===== src/rtl/pc_gen.sv =====
// Fetch-stage PC generator: increment, redirect, exception vectoring, stall-buffered redirect, EPC capture.
// Redirects show on address one cycle later. A redirect taken during hold waits in a buffer until hold releases.
module pc_gen #(
   parameter int          WIDTH      = 32,
   parameter logic [31:0] RESET_VEC  = 32'h0000_0000,
   parameter logic [31:0] EXC_VEC    = 32'h8000_0180,
   parameter int          STEP       = 4,
   parameter int          ALIGN_BITS = 2
) (
   input  logic             clk,
   input  logic             rst,
   input  logic             hold,
   input  logic             redirect,
   input  logic [WIDTH-1:0] target,
   input  logic             exception,
   output logic [WIDTH-1:0] address,
   output logic [WIDTH-1:0] pc_plus_step,
   output logic [WIDTH-1:0] epc,
   output logic             pending,
   output logic             misaligned
);

   localparam logic [WIDTH-1:0] RESET_PC   = WIDTH'(RESET_VEC);
   localparam logic [WIDTH-1:0] EXC_PC     = WIDTH'(EXC_VEC);
   localparam logic [WIDTH-1:0] STEP_W     = WIDTH'(STEP);
   // All-ones when ALIGN_BITS is 0, so no bits are masked and nothing is ever flagged.
   localparam logic [WIDTH-1:0] ALIGN_MASK = ~(WIDTH'((64'd1 << ALIGN_BITS) - 64'd1));

   logic [WIDTH-1:0] addr_q, addr_d;
   logic [WIDTH-1:0] epc_q, epc_d;
   logic [WIDTH-1:0] pend_tgt_q, pend_tgt_d;
   logic             pend_q, pend_d;
   logic             mis_q, mis_d;
   logic [WIDTH-1:0] tgt_aligned;
   logic             tgt_misaligned;

   assign tgt_aligned    = target & ALIGN_MASK;
   assign tgt_misaligned = (target & ~ALIGN_MASK) != '0;

   always_comb begin
      addr_d     = addr_q;
      epc_d      = epc_q;
      pend_tgt_d = pend_tgt_q;
      pend_d     = pend_q;
      mis_d      = redirect && tgt_misaligned && !exception;
      if (exception) begin
         addr_d = EXC_PC;
         epc_d  = addr_q;
         pend_d = 1'b0;
      end else if (hold) begin
         if (redirect) begin
            pend_tgt_d = tgt_aligned;
            pend_d     = 1'b1;
         end
      end else if (redirect) begin
         addr_d = tgt_aligned;
         pend_d = 1'b0;
      end else if (pend_q) begin
         addr_d = pend_tgt_q;
         pend_d = 1'b0;
      end else begin
         addr_d = addr_q + STEP_W;
      end
   end

   always_ff @(posedge clk) begin
      if (rst) begin
         addr_q     <= RESET_PC;
         epc_q      <= '0;
         pend_tgt_q <= '0;
         pend_q     <= 1'b0;
         mis_q      <= 1'b0;
      end else begin
         addr_q     <= addr_d;
         epc_q      <= epc_d;
         pend_tgt_q <= pend_tgt_d;
         pend_q     <= pend_d;
         mis_q      <= mis_d;
      end
   end

   assign address      = addr_q;
   assign pc_plus_step = addr_q + STEP_W;
   assign epc          = epc_q;
   assign pending      = pend_q;
   assign misaligned   = mis_q;

endmodule


===== config.mk =====
export PLATFORM = asap7
export DESIGN_NAME = pc_gen
export DESIGN_NICKNAME = d
export VERILOG_FILES = /design/src/rtl/pc_gen.sv
export SDC_FILE = /design/constraint.sdc
export NUM_CORES = 1
export LEC_CHECK = 0
export ABC_AREA = 1
export BUFFER_PORTS_ARGS = -buffer_cell BUFx2_ASAP7_75t_R
export CAP_MARGIN = 20
export CORE_UTILIZATION = 39
export CORNER = TC
export DETAILED_ROUTE_END_ITERATION = 8
export GPL_TIMING_DRIVEN = 1
export PLACE_DENSITY = 0.65
export SLEW_MARGIN = 20
export SYNTH_ARGS = -nofsm -noshare
export SYNTH_HDL_FRONTEND = slang
export SYNTH_SLANG_ARGS = --single-unit

===== constraint.sdc =====
# times in ps, capacitances in fF
create_clock -name clk -period 355 [get_ports clk]
set_input_delay 106.5 -clock clk [delete_from_list [all_inputs] [get_ports clk]]
set_output_delay 106.5 -clock clk [all_outputs]
set_load 1 [all_outputs]

# After elaboration in Yosys (flattened, before gate mapping)

Cells that the tools add are included.

Register bits: 96
Input bits: 37
Output and inout port bits: 98
Logic and storage cells: 21

Add/subtract/negate cells: 1
Equal/unequal tests: 1
Muxes and demuxes: 4
Bitwise operators: 2
Reductions and logical operators: 7

Operators by type and width:

| kind                    | number |
|---|---|
| $mux W32                | 4 |
| $add A32 B3 Y32 const B | 1 |
| $reduce_bool A32 Y1     | 1 |
| $reduce_and A3 Y1       | 1 |
| $reduce_or A3 Y1        | 1 |
| $logic_and A1 B1 Y1     | 2 |
| $ne A2 B1 Y1 const B    | 1 |
| $not A1 Y1              | 2 |
| $reduce_or A2 Y1        | 1 |
| $logic_not A1 Y1        | 1 |

# Depth between registers and ports, before layout

Gate-level depths: netlist of the first run.

Depth in word-level cells: 5
Mapped depth: 10
Mapped depth without buffers: 10

# Worst setup path after synthesis of the first run

OpenSTA, ideal clock, no wires.

Kind: reg2out
Start point: register addr_q[2] (netlist: address[2])
End point: output pc_plus_step[26]
Arrival: 243.5 ps
Data required time: 248.5 ps
Slack: 5.0 ps
Stages on the path, launching flop included: 8
Path buffers: 0
Cells stage by stage: DFFHQNx1 -> NOR2x2 -> NAND3x1 -> NOR2x1 -> NAND2x1 -> INVx1 -> NAND2x1 -> AND2x2

Word-level cells in the longest chain between the ends: 1

RTL lines:

| what                   | RTL line | RTL |
|---|---|---|
| from (decl)            | 29       | `logic [WIDTH-1:0] addr_q, addr_d;` |
| from (signal assigned) | 74       | `addr_q <= addr_d;` |
| $add A32 B3 Y32        | 83       | `assign pc_plus_step = addr_q + STEP_W;` |
| to (decl)              | 17       | `output logic [WIDTH-1:0] pc_plus_step,` |

Every way passes these cells.

# Final worst setup path of the first run

Start point: register addr_q[3] (netlist: address[3])
End point: output pc_plus_step[25]

The elaborated chain is that of the path after synthesis.

==> results.cfg, run 1 <==
[status]
status = finished, violations left
violations = setup timing

[clocking]
clk_path_buf_depth = 2
cts_sinks = 96
cts-root-buf = BUFx4
cts_tree = built
numCtsBuffers = 9
clock_latency_ps = 67
htree_levels = 3
clkTransAtPathRegs_ps = 28

[power_and_ir_drop]
intPower_uw = 478
clockPowerShare_pct = 26.3
pwr-share-comb_pct = 21.5
p_leak_uw = 0.0966
peakVddDrop_mv = 1.96
switchingPower_uw = 184
p_sw_share_pct = 27.8
power_density_nw_per_um2 = 6670
power_frac_seq_pct = 52.2

[die]
fp.dieH_um = 16.1
die_area_sq_um = 260
io_pins = 135
initial_core_util_pct = 39.3
dieWidth_um = 16.1
core_sq_um = 198
rows = 52

[drt]
wl_m3_um = 900
drt_iter0_markers = 83
via_per_inst = 6.65
wl_m4_um = 174
vias = 6244
postRouteAntennaNets = 0
dr.pass1.iters = 3
drt-total-wl_um = 1910
wl_m2_um = 761
wl_per_cell_um = 2.04
drc = 0

[finish]
area_growth_syn_to_layout_pct = 27.6
drive_gt1_share_pct = 53.8
finalInstanceArea_sq_um = 99.3
final_util_pct = 50.2
fin_nets = 867
fill_cells = 1027
final_common_cell = BUFx3
final_cell_mix = 117 x BUFx3, 113 x BUFx2, 96 x DFFHQNx1
insertedDiodeCount = 0

[global_route]
grtUsagem3_pct = 17.2
grt_start_max_net_pins = 40
overflow = 0
grtUsagem4_pct = 2.61
grt_pass1_vias = 5800
grt_use_m2_pct = 20.1
grt_pass1_wl_um = 2950
grt_usage_pct = 8.81
grt.busiest_layer = M2

[yosys]
syn-num-nets = 660
synth.distinct_cells = 28
synth_top_area_share_pct = 36.0
yosys_warnings = 1
ys_seq_area_share_pct = 36.0
synth_area_sq_um = 77.8
netlist_instances = 623
yosys.area.top_type = DFFHQNx1
synthTopCellsByArea = DFFHQNx1 36%, OA21x2 11%, NAND2x1 7.8%
syn_avg_cell_area_sq_um = 0.125
synth-seq-cells = 96

[worst_hold_path]
hold_path.class = register to register
hold_depth = 1

[sta]
final_max_slew_viol_count = 0
max-slew-margin-rel_pct = 66.3
finClkSkew_ps = 4.65
worst_pin_slew_ps = 108
final-setup-viol-count = 27
hold_ws_ps = 54.9
setup_ws_ps = -60.8
rsz0062_at_grt = yes
maxClockFrequency_mhz = 2410
setup_tns_ps = -1217
hold_viol = 0
finalCritPeriodShare_pct = 117
period_minus_slack_ps = 416

[placement]
dp_hpwl_um = 1480
port_buffers = 134
gp_congestion = 0.550
place_ws_ps = 5.59
placed_cell_area_sq_um = 92.4

[setup_path]
cp.arrival_ps = 309
reg2reg_depth = 10
crit_path_max_fanout = 5
startpoint_type = register
required_ps = 249
worstSetupPathType = register to output pin
reg2reg_slack_ps = 78
endpoint_kind = output pin

[flow_run]
cap_viol_max_count = 0
[state kept, by name, indices dropped and copies added, names as in the netlist]
signal      flops
misaligned      1
epc            32
pending         1
address        32
pend_tgt_q     30
[worst paths after layout]
path,startpoint,end
max,address[3],pc_plus_step[25]
min,pend_tgt_q[2],pend_tgt_q[2]
max reg2reg,address[3],address[25]
min reg2reg,pend_tgt_q[2],pend_tgt_q[2]
[final cells by class]
cell class | count | area (sq um) | share of cell area (%)
Clock buffer | 14 | 1.41 | 1.42
Sequential cell | 96 | 28.0 | 28.2
Tap cell | 104 | 3.03 | 3.05
Clock inverter | 2 | 0.146 | 0.147
Multi-Input combinational cell | 392 | 42.9 | 43.2
Timing Repair Buffer | 236 | 19.5 | 19.6
Inverter | 95 | 4.30 | 4.33
[synth_stat cells]
library cell / n
NAND3x2: 1
INVx1: 88
NAND2x1: 69
XOR2x2: 13
INVx2: 7
AOI221x1: 6
AOI21x1: 39
AO21x1: 26
BUFx2: 37
AND3x1: 2
AO32x1: 7
NOR3x1: 2
NAND2x2: 5
OA211x2: 41
NOR2x2: 6
BUFx3: 3
OAI21x1: 12
NOR3x2: 1
OAI22x1: 1
OA21x2: 82
AND2x2: 28
AND2x4: 1
OR2x2: 4
AO31x2: 1
DFFHQNx1: 96
AO221x1: 1
NAND3x1: 15
NOR2x1: 29
[critical path: stages (launching register included)]
cell	delay [ps]
DFFHQNx1	66
NOR2x2	27
NAND2x2	21
NOR2x1	17
NAND2x1	24
NOR2x2	24
NAND2x1	23
AND2x2	23
BUFx3	17
[metrics by stage]
| step | instances | power [uW] |
|---|---|---|
| floorplan | 623 | 451 |
| global placement | 873 | 492 |
| detailed placement | 873 | 493 |
| CTS | 928 | 665 |
| global route | 939 | 681 |
| finish | 939 | 662 |
[power groups by stage]
stage | Clock, uW | Sequential [uW] | Combinational [uW]
after detailed placement | 0 | 359 | 134
after global placement | 0 | 359 | 134
after CTS | 178 | 346 | 142
after global routing | 186 | 346 | 149
final | 174 | 345 | 143
after floorplan | 0 | 360 | 90.9
[cells by family after synthesis]
kind of cell	count (synthesis)	share of synthesized area [%]
xor+xnor	13	2.68
buf+inv	135	9.27
flops	96	36.0
simple gates	163	21.3
compound gates	216	30.8
[routing by layer]
metal | share of wire [%] | vias up
M6 | 0 | 0
M2 | 40 | 3331
M4 | 9.1 | 96
M1 | - | 2458
M3 | 47 | 359
M5 | 4.0 | 0
M7 | 0 | -
[timing repair]
item / in CTS / in global routing
resized for setup: 30 / 6
setup buffers: 41 / 12
pin swaps: 44 / 29
endpoints found under the setup margin: 26 / 28
hold buffers: 0 / 0
Power figures use the tool's default switching activity.
==> inputs of run 2 (changes only) <==
--- a/config.mk
+++ b/config.mk
@@ -6,13 +6,14 @@
 export NUM_CORES = 1
 export LEC_CHECK = 0
 export ABC_AREA = 1
-export BUFFER_PORTS_ARGS = -buffer_cell BUFx2_ASAP7_75t_R
 export CAP_MARGIN = 20
+export CORE_ASPECT_RATIO = 0.9
 export CORE_UTILIZATION = 39
 export CORNER = TC
 export DETAILED_ROUTE_END_ITERATION = 8
+export DONT_BUFFER_PORTS = 1
 export GPL_TIMING_DRIVEN = 1
-export PLACE_DENSITY = 0.65
+export PLACE_DENSITY = 0.59
 export SLEW_MARGIN = 20
 export SYNTH_ARGS = -nofsm -noshare
 export SYNTH_HDL_FRONTEND = slang
==> run 2 against run 1 <==
Net effect:
- the flow still finishes with violations (setup timing)
- final cell count fell by 19%
- routed wire length fell by 3.2%
- global-route usage fell by 0.30 points
- clock skew fell by 0.42 ps
- non-clock buffer count fell by 168
- register-to-register slack got worse by 3 ps
- final area fell by 12%
- flip-flop and latch count did not move
- clock-buffer cell count rose by 1
- sequential share of layout area rose by 3.8 points
- critical path type unchanged
- critical endpoint unchanged
- highest routed layer is now M6
==> results.cfg, run 2 (synthesized netlist as in run 1, its figures left out) <==
[finish]
fin_nets = 699
finalInstanceArea_sq_um = 87.6
area_growth_syn_to_layout_pct = 12.5
fill_cells = 957
insertedDiodeCount = 0
final_cell_mix = 96 x DFFHQNx1, 84 x INVx1, 82 x OA21x2
drive_gt1_share_pct = 44.1
final_common_cell = DFFHQNx1

[sta]
finClkSkew_ps = 4.24
setup_tns_ps = -913
period_minus_slack_ps = 404
final_max_slew_viol_count = 0
maxClockFrequency_mhz = 2470
worst_pin_slew_ps = 105
finalCritPeriodShare_pct = 114
hold_viol = 0
rsz0062_at_grt = yes
final-setup-viol-count = 26
hold_ws_ps = 38.2
setup_ws_ps = -49.1
max-slew-margin-rel_pct = 67.3

[global_route]
grt_usage_pct = 8.51
overflow = 0
grt_start_max_net_pins = 41
grt_pass1_vias = 4964
grt_pass1_wl_um = 2750

[clocking]
numCtsBuffers = 9
htree_levels = 3
clk_path_buf_depth = 2
clock_latency_ps = 67
hold_buffers = 0
cts_tree = built
clkTransAtPathRegs_ps = 28
cts-root-buf = BUFx4
cts_sinks = 96

[worst_hold_path]
hold_path.class = input port to register

[setup_path]
crit_top_cell = NOR2x2
crit_path_top_delay_cell = DFFHQNx1
startpoint_type = register
crit_family = simple AND/OR/NAND/NOR gates
required_ps = 249
endpoint_kind = output pin
crit_path_max_fanout = 5
worstSetupPathType = register to output pin
crit_path_max_incr_delay_ps = 66
crit_buf_inv = 0
cp.arrival_ps = 298
crit_chain = NOR2x2, NAND2x2, NOR2x2, NAND2x2, NOR2x2, NAND2x1, AND2x2

[die]
rows = 49
io_pins = 135
initial_core_util_pct = 39.6
fp.dieH_um = 15.4
die_area_sq_um = 260
dieWidth_um = 16.9
core_sq_um = 196

[power_and_ir_drop]
power_density_nw_per_um2 = 7600
p_leak_uw = 0.0787
peakVddDrop_mv = 2.47

[drt]
drc = 0
dr.pass1.iters = 4
postRouteAntennaNets = 0
via_per_inst = 7.19
drt-total-wl_um = 1850
vias = 5495
wl_per_cell_um = 2.42
drt_iter0_markers = 134

[flow_run]
cap_viol_max_count = 0

[placement]
placed_cell_area_sq_um = 80.3
dp_hpwl_um = 1370
gp_congestion = 0.518
port_buffers = 0

[status]
status = finished, violations left
violations = setup timing
[run 2: path summary, 6_finish.rpt]
| check | from | end | slack, ps | cells past startpoint |
|---|---|---|---|---|
| max | address[3] | pc_plus_step[25] | -49 | 7 |
| min | rst | address[7] | 38 | 1 |
| max reg2reg | address[3] | address[25] | 76 | 10 |
| min reg2reg | pend_tgt_q[2] | pend_tgt_q[2] | 55 | 1 |
[run 2: report_power, final]
group | switching, uW | total, uW | internal, uW
logic | 53.3 | 103 | 49.8
clock network | 107 | 217 | 110
registers | 9.36 | 346 | 336
total | 170 | 666 | 496
[run 2: routing by layer]
metal / GRT usage, % / vias to the layer above / routed length (um)
M1: - / 2118 / -
M2: 18.8 / 2943 / 715
M3: 15.7 / 333 / 828
M4: 4.70 / 98 / 216
M5: 2.69 / 3 / 86
M6: 0 / 0 / 4
M7: 0 / - / 0
[run 2: repair_timing]
item | in CTS | in global routing
cloned | 0 | 0
pin swaps | 36 | 30
resized for setup | 21 | 7
endpoints found under the setup margin | 24 | 26
setup buffers | 33 | 8
[run 2: through the flow]
stage	total power, uW	worst slack [ps]	util, %	std cells
after detailed placement	457	6.99	40.9	709
after global routing	682	-62.1	44.6	764
after floorplan	451	4.99	-	623
final	666	-49.1	44.6	764
after global placement	457	12.6	40.9	709
after CTS	667	-48.6	43.9	757
[run 2: area by class of cell]
| type | instances | area (sq um) | area share [%] |
|---|---|---|---|
| flip-flops and latches | 96 | 28.0 | 32.0 |
| well taps | 98 | 2.86 | 3.26 |
| repair buffers | 68 | 6.30 | 7.19 |
| multi-input cells | 392 | 44.0 | 50.3 |
| clock buffers | 15 | 2.07 | 2.36 |
| inverters | 95 | 4.32 | 4.93 |
==> inputs of run 3 (changes only) <==
--- a/config.mk
+++ b/config.mk
@@ -6,14 +6,14 @@
 export NUM_CORES = 1
 export LEC_CHECK = 0
 export ABC_AREA = 1
+export BUFFER_PORTS_ARGS = -buffer_cell BUFx2_ASAP7_75t_R
 export CAP_MARGIN = 20
 export CORE_ASPECT_RATIO = 0.9
 export CORE_UTILIZATION = 39
 export CORNER = TC
 export DETAILED_ROUTE_END_ITERATION = 8
-export DONT_BUFFER_PORTS = 1
 export GPL_TIMING_DRIVEN = 1
-export PLACE_DENSITY = 0.59
+export PLACE_DENSITY = 0.65
 export SLEW_MARGIN = 20
 export SYNTH_ARGS = -nofsm -noshare
 export SYNTH_HDL_FRONTEND = slang
==> constraint.sdc (replaced) <==
# times in ps, capacitances in fF
create_clock -name clk -period 340 [get_ports clk]
set_input_delay 102 -clock clk [delete_from_list [all_inputs] [get_ports clk]]
set_output_delay 102 -clock clk [all_outputs]
set_load 1 [all_outputs]
==> run 3 against run 2 <==
Net effect:
- the run still ends with setup timing unresolved
- final area up 15%
- non-clock buffer count rose by 177
- sequential power rose by 4%
- core utilization rose by 6.5 points
- routed wire length rose by 3.0%
- first-iteration DRC count fell by 21%
- sequential share of layout area down 4.0 points
- combinational power grew 47%
- critical endpoint is now pc_plus_step[28]
- largest cell class unchanged
- largest power group unchanged
==> results.cfg, run 3 (synthesized netlist as in run 1, its figures left out) <==
[global_route]
grt_pass1_wl_um = 2970
grtUsagem4_pct = 2.77
grtUsagem3_pct = 16.9
grt_usage_pct = 8.83
grt.busiest_layer = M2
grt_use_m2_pct = 20.7
overflow = 0
grt_pass1_vias = 5927
grt_start_max_net_pins = 40

[drt]
via_per_inst = 6.68
drt-total-wl_um = 1910
drc = 0
postRouteAntennaNets = 0
drt_iter0_markers = 106
vias = 6282
dr.pass1.iters = 4
wl_per_cell_um = 2.03

[sta]
setup_tns_ps = -1424
worst_pin_slew_ps = 112
finClkSkew_ps = 4.17
hold_viol = 0
max-slew-margin-rel_pct = 64.9
final_max_slew_viol_count = 0
finalCritPeriodShare_pct = 119
final-setup-viol-count = 28
maxClockFrequency_mhz = 2460
rsz0062_at_grt = yes
period_minus_slack_ps = 406
setup_ws_ps = -66.3

[clocking]
htree_levels = 3
clk_path_buf_depth = 2
cts_tree = built
cts_sinks = 96
clock_latency_ps = 66
cts-root-buf = BUFx4
numCtsBuffers = 9
clkTransAtPathRegs_ps = 27
hold_buffers = 0

[power_and_ir_drop]
power_density_nw_per_um2 = 7080
power_uw = 710
peakVddDrop_mv = 2.44
p_leak_uw = 0.0993

[die]
initial_core_util_pct = 39.6
die_area_sq_um = 260
io_pins = 135
dieWidth_um = 16.9
core_sq_um = 196
fp.dieH_um = 15.4
rows = 49

[finish]
final_util_pct = 51.0
final_cell_mix = 127 x BUFx3, 109 x BUFx2, 95 x DFFHQNx1
final_common_cell = BUFx3
fin_nets = 876
insertedDiodeCount = 0
fin_cells = 940
area_growth_syn_to_layout_pct = 28.8
drive_gt1_share_pct = 54.2

[worst_hold_path]
hold_depth = 1
hold_path.class = register to register

[setup_path]
crit_cells = 8
crit_path_max_fanout = 4
reg2reg_depth = 11
endpoint_kind = output pin
startpoint_type = register
required_ps = 238
crit_buf_inv = 2
crit_chain = NOR2x2, NAND2x2, BUFx6f, NOR3x2, NAND3x1, NOR2x1, OR2x2, BUFx3
crit_family = simple AND/OR/NAND/NOR gates
crit_path_max_incr_delay_ps = 67
cp.arrival_ps = 304
worstSetupPathType = register to output pin
crit_path_top_delay_cell = DFFHQNx1

[placement]
post-place-cells = 881
port_buffers = 134
gp_congestion = 0.538
place_ws_ps = 0.962
dp_hpwl_um = 1480

[status]
status = finished, violations left
violations = setup timing

[flow_run]
cap_viol_max_count = 0
run 3: routing by layer:
layer	wire, um	share of wire [%]
M2	765	40
M3	895	47
M4	176	9.2
M5	71	3.7
M6	0	0
M7	0	0
run 3: path summary, 6_finish.rpt:
| kind | start | to | slack (ps) |
|---|---|---|---|
| worst max-delay path | address[6] | pc_plus_step[28] | -66 |
| worst min-delay path | pend_tgt_q[2] | pend_tgt_q[2] | 54 |
| worst max register to register | address[5] | address[30] | 62 |
| worst min register to register | pend_tgt_q[2] | pend_tgt_q[2] | 54 |
run 3: final cells by class:
cell class / instances / area (sq um)
Fill cell: 1012 / 96.2
Sequential cell: 96 / 28.0
Clock inverter: 2 / 0.146
Tap cell: 98 / 2.86
Multi-Input combinational cell: 392 / 43.0
Inverter: 95 / 4.30
Timing Repair Buffer: 245 / 20.4
Clock buffer: 12 / 1.55
run 3: worst register-to-register path, stage by stage (launching register included):
cell and delay (ps):
DFFHQNx2 70, NOR2x2 22, NAND2x2 15, BUFx6f 22, NOR3x2 22, NAND2x2 23, OAI21x1 19, BUFx3 20
BUFx3 15, BUFx3 16, NAND3x1 9, AOI21x1 13
run 3: through the flow:
stage          instance area (sq um)  hold WS, ps
2_1_floorplan                   77.9         53.6
3_3_place_gp                    93.7         54.9
3_5_place_dp                    93.7         55.5
4_1_cts                         99.1         54.5
5_1_grt                          100         51.3
6_report                         100         54.5
run 3: repair_timing:
item,4_1_cts,5_1_grt
endpoints found under the setup margin,28,28
gates resized for setup,32,8
setup buffers,36,13
pin swaps,50,39
run 3: power by group:
group	switching [uW]	internal, uW	total (uW)	leakage (uW)
Combinational	72.9	77.8	151	0.0756
Sequential	9.57	351	361	0.0215
Clock	111	87.8	199	0.00215
